`src/rtl/regfile_pkg.sv`:
```
// Shared types and default sizing for the multi-port register file.
package regfile_pkg;

   typedef enum logic {RF_IDLE, RF_CLEAR} rf_state_e;

   localparam int RF_DATA_W = 64;
   localparam int RF_DEPTH  = 32;
   localparam int RF_NREAD  = 2;

endpackage

```
`src/rtl/regfile_clear_fsm.sv`:
```
// Sequential soft-clear engine: walks a pointer over every entry, one per cycle,
// and blocks external writes while it runs.
module regfile_clear_fsm
   import regfile_pkg::*;
#(
   parameter int DEPTH  = RF_DEPTH,
   parameter int ADDR_W = $clog2(DEPTH)
) (
   input  logic              clk,
   input  logic              reset,
   input  logic              clear_req,
   output logic              busy,
   output logic              clear_done,
   output logic              w_ready,
   output logic              clr_we,
   output logic [ADDR_W-1:0] clr_addr
);

   localparam logic [ADDR_W-1:0] LAST_IDX = ADDR_W'(DEPTH - 1);

   rf_state_e         r_state;
   rf_state_e         w_state_nxt;
   logic [ADDR_W-1:0] r_ptr;
   logic [ADDR_W-1:0] w_ptr_nxt;
   logic              w_last;

   always_ff @(posedge clk or negedge reset) begin
      if (!reset) begin
         r_state <= RF_IDLE;
         r_ptr   <= '0;
      end else begin
         r_state <= w_state_nxt;
         r_ptr   <= w_ptr_nxt;
      end
   end

   assign w_last   = (r_ptr == LAST_IDX);
   assign clr_addr = r_ptr;

   always_comb begin
      w_state_nxt = r_state;
      w_ptr_nxt   = r_ptr;
      busy        = 1'b0;
      clear_done  = 1'b0;
      w_ready     = 1'b1;
      clr_we      = 1'b0;
      case (r_state)
         RF_IDLE: begin
            if (clear_req) begin
               w_state_nxt = RF_CLEAR;
               w_ptr_nxt   = '0;
            end
         end
         RF_CLEAR: begin
            busy    = 1'b1;
            w_ready = 1'b0;
            clr_we  = 1'b1;
            // Pointer parks on the last entry rather than wrapping.
            if (w_last) begin
               clear_done  = 1'b1;
               w_state_nxt = RF_IDLE;
            end else begin
               w_ptr_nxt = r_ptr + 1'b1;
            end
         end
      endcase
   end

endmodule

```
`src/rtl/regfile_mp.sv`:
```
// Parametrised multi-port register file with optional zero register and soft clear.
// Define REGFILE_BYPASS_EN to forward an accepted write to same-cycle reads.
module regfile_mp
   import regfile_pkg::*;
#(
   parameter int DATA_W   = RF_DATA_W,
   parameter int DEPTH    = RF_DEPTH,
   parameter int NREAD    = RF_NREAD,
   parameter int ZERO_REG = 1,
   parameter int ADDR_W   = $clog2(DEPTH)
) (
   input  logic                          clk,
   input  logic                          reset,
   input  logic                          w_en,
   output logic                          w_ready,
   input  logic [ADDR_W-1:0]             w_addr,
   input  logic [DATA_W-1:0]             w_data,
   input  logic [NREAD-1:0][ADDR_W-1:0]  r_addr,
   output logic [NREAD-1:0][DATA_W-1:0]  r_data,
   input  logic                          clear_req,
   output logic                          busy,
   output logic                          clear_done
);

   localparam logic [ADDR_W:0] DEPTH_X = (ADDR_W + 1)'(DEPTH);

   // In range and not the hardwired zero entry.
   function automatic logic f_addr_ok(input logic [ADDR_W-1:0] a);
      return ({1'b0, a} < DEPTH_X) && !((ZERO_REG != 0) && (a == '0));
   endfunction

   logic [DATA_W-1:0] r_mem [DEPTH];
   logic              w_wr_acc;
   logic              w_clr_we;
   logic [ADDR_W-1:0] w_clr_addr;

   regfile_clear_fsm #(
      .DEPTH  (DEPTH),
      .ADDR_W (ADDR_W)
   ) u_clear_fsm (
      .clk        (clk),
      .reset      (reset),
      .clear_req  (clear_req),
      .busy       (busy),
      .clear_done (clear_done),
      .w_ready    (w_ready),
      .clr_we     (w_clr_we),
      .clr_addr   (w_clr_addr)
   );

   assign w_wr_acc = w_en && w_ready && f_addr_ok(w_addr);

   // Clear and external writes are mutually exclusive since w_ready drops in CLEAR.
   always_ff @(posedge clk or negedge reset) begin
      if (!reset) begin
         for (int unsigned i = 0; i < DEPTH; i++) begin
            r_mem[i] <= '0;
         end
      end else if (w_clr_we) begin
         r_mem[w_clr_addr] <= '0;
      end else if (w_wr_acc) begin
         r_mem[w_addr] <= w_data;
      end
   end

   always_comb begin
      for (int unsigned p = 0; p < NREAD; p++) begin
         r_data[p] = '0;
         if (f_addr_ok(r_addr[p])) begin
            r_data[p] = r_mem[r_addr[p]];
`ifdef REGFILE_BYPASS_EN
            if (w_wr_acc && (w_addr == r_addr[p])) begin
               r_data[p] = w_data;
            end
`endif
         end
      end
   end

endmodule

```
`config.mk`:
```
export PLATFORM = asap7
export DESIGN_NAME = regfile_mp
export DESIGN_NICKNAME = d
export VERILOG_FILES = /design/src/rtl/regfile_pkg.sv /design/src/rtl/regfile_clear_fsm.sv /design/src/rtl/regfile_mp.sv
export SDC_FILE = /design/constraint.sdc
export NUM_CORES = 2
export LEC_CHECK = 0
export BUFFER_PORTS_ARGS = -buffer_cell BUFx2_ASAP7_75t_R
export CAP_MARGIN = 20
export CORE_AREA = 1.5 1.5 52.9 53.1
export CORNER = BC
export DETAILED_ROUTE_END_ITERATION = 10
export DIE_AREA = 0 0 54.4 54.6
export GPL_TIMING_DRIVEN = 0
export HOLD_SLACK_MARGIN = 2.0
export MAX_ROUTING_LAYER = M5
export PLACE_DENSITY_LB_ADDON = 0.2
export SLEW_MARGIN = 15
export SYNTH_ARGS = -nofsm -noshare
export SYNTH_HDL_FRONTEND = slang
export SYNTH_SLANG_ARGS = --single-unit
```
`constraint.sdc`:
```
# times in ps, capacitances in fF
create_clock -name clk -period 470 [get_ports clk]
set_input_delay 94 -clock clk [delete_from_list [all_inputs] [get_ports clk]]
set_output_delay 94 -clock clk [all_outputs]
set_load 1 [all_outputs]
```
==> results_dict.tcl <==
set metrics [dict create \
    tightest_slew_ps 398 \
    viasPerCell 13.7 \
    power_leakage_nw 1030 \
    synthCells 13200 \
    hold_violations 0 \
    clock_latency_ps 109 \
    synthArstFlopShare_pct 100 \
    first_iter_violations 22000 \
    dieWidth_um 54.4 \
    antennaDiodeCount 0 \
    ios 214 \
    power.density_nw_per_um2 8860 \
    cp.required_ps 591 \
    worstSetupStartpointType "input port" \
    nNetsFinal 15700 \
    clockRootBuffer "BUFx16f" \
    synth_cell_types 37 \
    m4_usage_pct 58.0 \
    layout-drive-gt1-share_pct 27.9 \
    critPathCaptureType "async pin" \
    fillers 13600 \
    busiest_layer "M2" \
    use_m2_pct 70.2 \
    failed_checks "DRC, slew limit, setup timing" \
    htreeDepth 3 \
    fin_crit_ps 573 \
    synth_ff_type "DFFASRHQNx1" \
    fin_cells 16300 \
    multi_input_area_um2 829 \
    port_buffers 205 \
    cpPeakStageDelay_ps 56 \
    rows 190 \
    clock_path_buffers 3 \
    numCtsBuffers 105 \
    dp_slack_ps -37.2 \
    max_cap_violations 0 \
    ir_drop_mv 6.72 \
    track_usage_pct 61.0 \
    dp_hpwl_mm 83.9 \
    path_common_cell "BUFx16f" \
    slew_headroom_pct -24.3 \
    dieArea_um2 2970 \
    yosys_warnings 1 \
    die_h_um 54.6 \
    regArea_um2 779 \
    grt_max_degree 107 \
    rsz0062_at_grt "true" \
    arrival_ps 694 \
    crit_slowest_cell "BUFx24" \
    drc_errors 100 \
    clock_skew_ps 22.6 \
    cts.sinks 2054 \
    maxSlewViolCount 285 \
    syn_avg_cell_area_um2 0.137 \
    tritoncts "built" \
    overflow 0 \
    vias 223000 \
    grt_pass1_wl_mm 147 \
    clk_pin_slew_ps 14 \
    area_growth_pct 11.0 \
    hold_class "in -> reg" \
    drt-total-wl_mm 126 \
    start_util_pct 68.7 \
    wire_per_inst_um 7.73 \
    critical_path_class "in -> async" \
    status "complete, but fails checks" \
    use_m3_pct 69.1 \
    critPathTopFamily "buffers and inverters" \
    finalSetupViolCount 456 \
    fmax_mhz 1750 \
    ys_seq_area_share_pct 43.0 \
    crit_buf_inv 7 \
    netlist_area_um2 1810 \
    grt_pass1_vias 144000 \
    fin_ws_ps -103 \
    ys_seq_elements 2054 \
    path_cells "BUFx2, BUFx2, BUFx8, BUFx16f, BUFx24, BUFx16f, BUFx16f" \
    dp.cells 16100 \
    globalplace.congestion 1.07 \
    core_area_um2 2630 \
    crit_fanout 98 \
    drtAntennaViolNets 0 \
    dr.pass1.iters 11 \
    period_share_pct 122 \
]
worst paths after layout:
path | cells past startpoint | from | slack [ps] | to
setup / recovery | 7 | reset | -103 | r_mem[467]
hold / removal | 4 | clear_req | 17 | u_clear_fsm.clr_addr[4]
setup reg to reg | 5 | u_clear_fsm.r_state | 129 | r_mem[1732]
hold reg to reg | 1 | r_mem[2007] | 41 | r_mem[2007]
max in group clk | 9 | r_addr[1] | -75 | r_data[5]
min in group asynchronous | 3 | reset | 21 | r_mem[1389]
layer usage:
layer	routed length, µm	vias up
M6	0	0
M7	0	-
M1	-	49500
M4	38100	21300
M2	22300	107000
M5	24300	0
M3	41000	45100
repair_timing:
| action | 4_1_cts | 5_1_grt |
|---|---|---|
| setup buffers | 0 | 13 |
| hold endpoints to repair | 44 | 0 |
| hold buffers | 4 | 0 |
| setup endpoints to repair | 91 | 303 |
| gates resized for setup | 84 | 205 |
| pin swaps | 5 | 27 |
| gates cloned | 0 | 11 |
cell type report:
class	count	share of cell area [%]
buffer	1462	5.95
multi-input combinational	7663	41.3
clock buffer	148	2.64
clock inverter	45	0.291
tie	2054	4.48
tap	572	0.831
inverter	2013	4.40
sequential	2054	38.8
timing repair buffer	257	1.35
cells in the final DEF (no fill, tap or decap), types with 5 or more instances in the layout:
| master | instances |
|---|---|
| BUFx8 | 20 |
| BUFx12f | 20 |
| BUFx2 | 1350 |
| BUFx16f | 26 |
| INVx3 | 13 |
| BUFx4f | 60 |
| AO222x2 | 32 |
| AND2x2 | 402 |
| AO32x1 | 609 |
| AOI211x1 | 43 |
| INVx5 | 14 |
| NAND2x1 | 1694 |
| OR3x1 | 103 |
| OA22x2 | 5 |
| OR5x1 | 34 |
| BUFx3 | 212 |
| AO221x1 | 36 |
| BUFx12 | 11 |
| OR2x2 | 52 |
| AOI21x1 | 80 |
| INVx4 | 13 |
| INVx1 | 2005 |
| AND4x1 | 25 |
| AO22x2 | 5 |
| OA211x2 | 1635 |
| AO22x1 | 1427 |
| NOR2x1 | 131 |
| AND2x4 | 5 |
| AO21x1 | 647 |
| OA33x2 | 64 |
| OAI22x1 | 21 |
| BUFx6f | 56 |
| AND3x1 | 20 |
| AOI22x1 | 72 |
| BUFx24 | 108 |
| DFFASRHQNx1 | 2054 |
| TIEHIx1 | 2054 |
| OA21x2 | 236 |
| OR4x1 | 265 |
| OR4x2 | 5 |
per-stage QoR:
stage | utilization [%] | total power [W] | hold slack [ps] | TNS [ps] | area [µm²]
floorplan | - | 0.00917 | 38.9 | 0 | 1900
global placement | 73.3 | 0.0110 | 40.5 | -4555730 | 1930
detailed placement | 73.6 | 0.0110 | 40.2 | -1446 | 1940
CTS | 75.9 | 0.0168 | 10.1 | -8.44 | 2000
global route | 76.2 | 0.0174 | 21.1 | -461 | 2010
finish | 76.2 | 0.0178 | 17.5 | -20862 | 2010
state kept, by name (all words and copies together) (netlist names):
register and cells:
r_mem 2048, u_clear_fsm.clr_addr 5, u_clear_fsm.r_state 1
report_power, final:
| group | switching [W] | internal [W] |
|---|---|---|
| Combinational | 0.00392 | 0.00204 |
| Clock | 0.00265 | 0.00346 |
| Sequential | 0.000688 | 0.00502 |
tightest hold or removal path: cells and delay by family:
kind / cells / cell delay, ps
AOI/OAI and AO/OA: 1 / 14
and+or+nand+nor: 1 / 5
buffers and inverters: 2 / 24
synth_stat cells, types with 25 or more instances:
cell type | n | share of area (%)
OR4x1 | 270 | 1.5
AO22x1 | 1432 | 10
AOI22x1 | 72 | 0.58
OA211x2 | 1635 | 11
AO21x1 | 648 | 3.1
NAND2x1 | 1695 | 8.2
OR3x1 | 103 | 0.50
AO32x1 | 609 | 3.9
OR5x1 | 34 | 0.22
AOI211x1 | 43 | 0.42
BUFx2 | 1271 | 5.1
DFFASRHQNx1 | 2054 | 43
AOI21x1 | 80 | 0.52
AND2x2 | 403 | 1.9
BUFx3 | 133 | 0.64
AO222x2 | 32 | 0.31
INVx1 | 2006 | 4.8
AO221x1 | 40 | 0.32
BUFx6f | 36 | 0.29
NOR2x1 | 131 | 0.63
OA33x2 | 64 | 0.52
OR2x2 | 52 | 0.25
AND4x1 | 25 | 0.14
OA21x2 | 236 | 1.3
logic make-up after synthesis:
kind of cell	count (synthesis)	share of synthesized area, %
DFF	2054	43.0
AOI/OAI and AO/OA	4921	32.2
buffers and inverters	3482	11.2
xor gates and xnor gates	1	0.00886
and+or+nand+nor	2741	13.6
other	1	0.00242
Power figures use the tool's default switching activity.
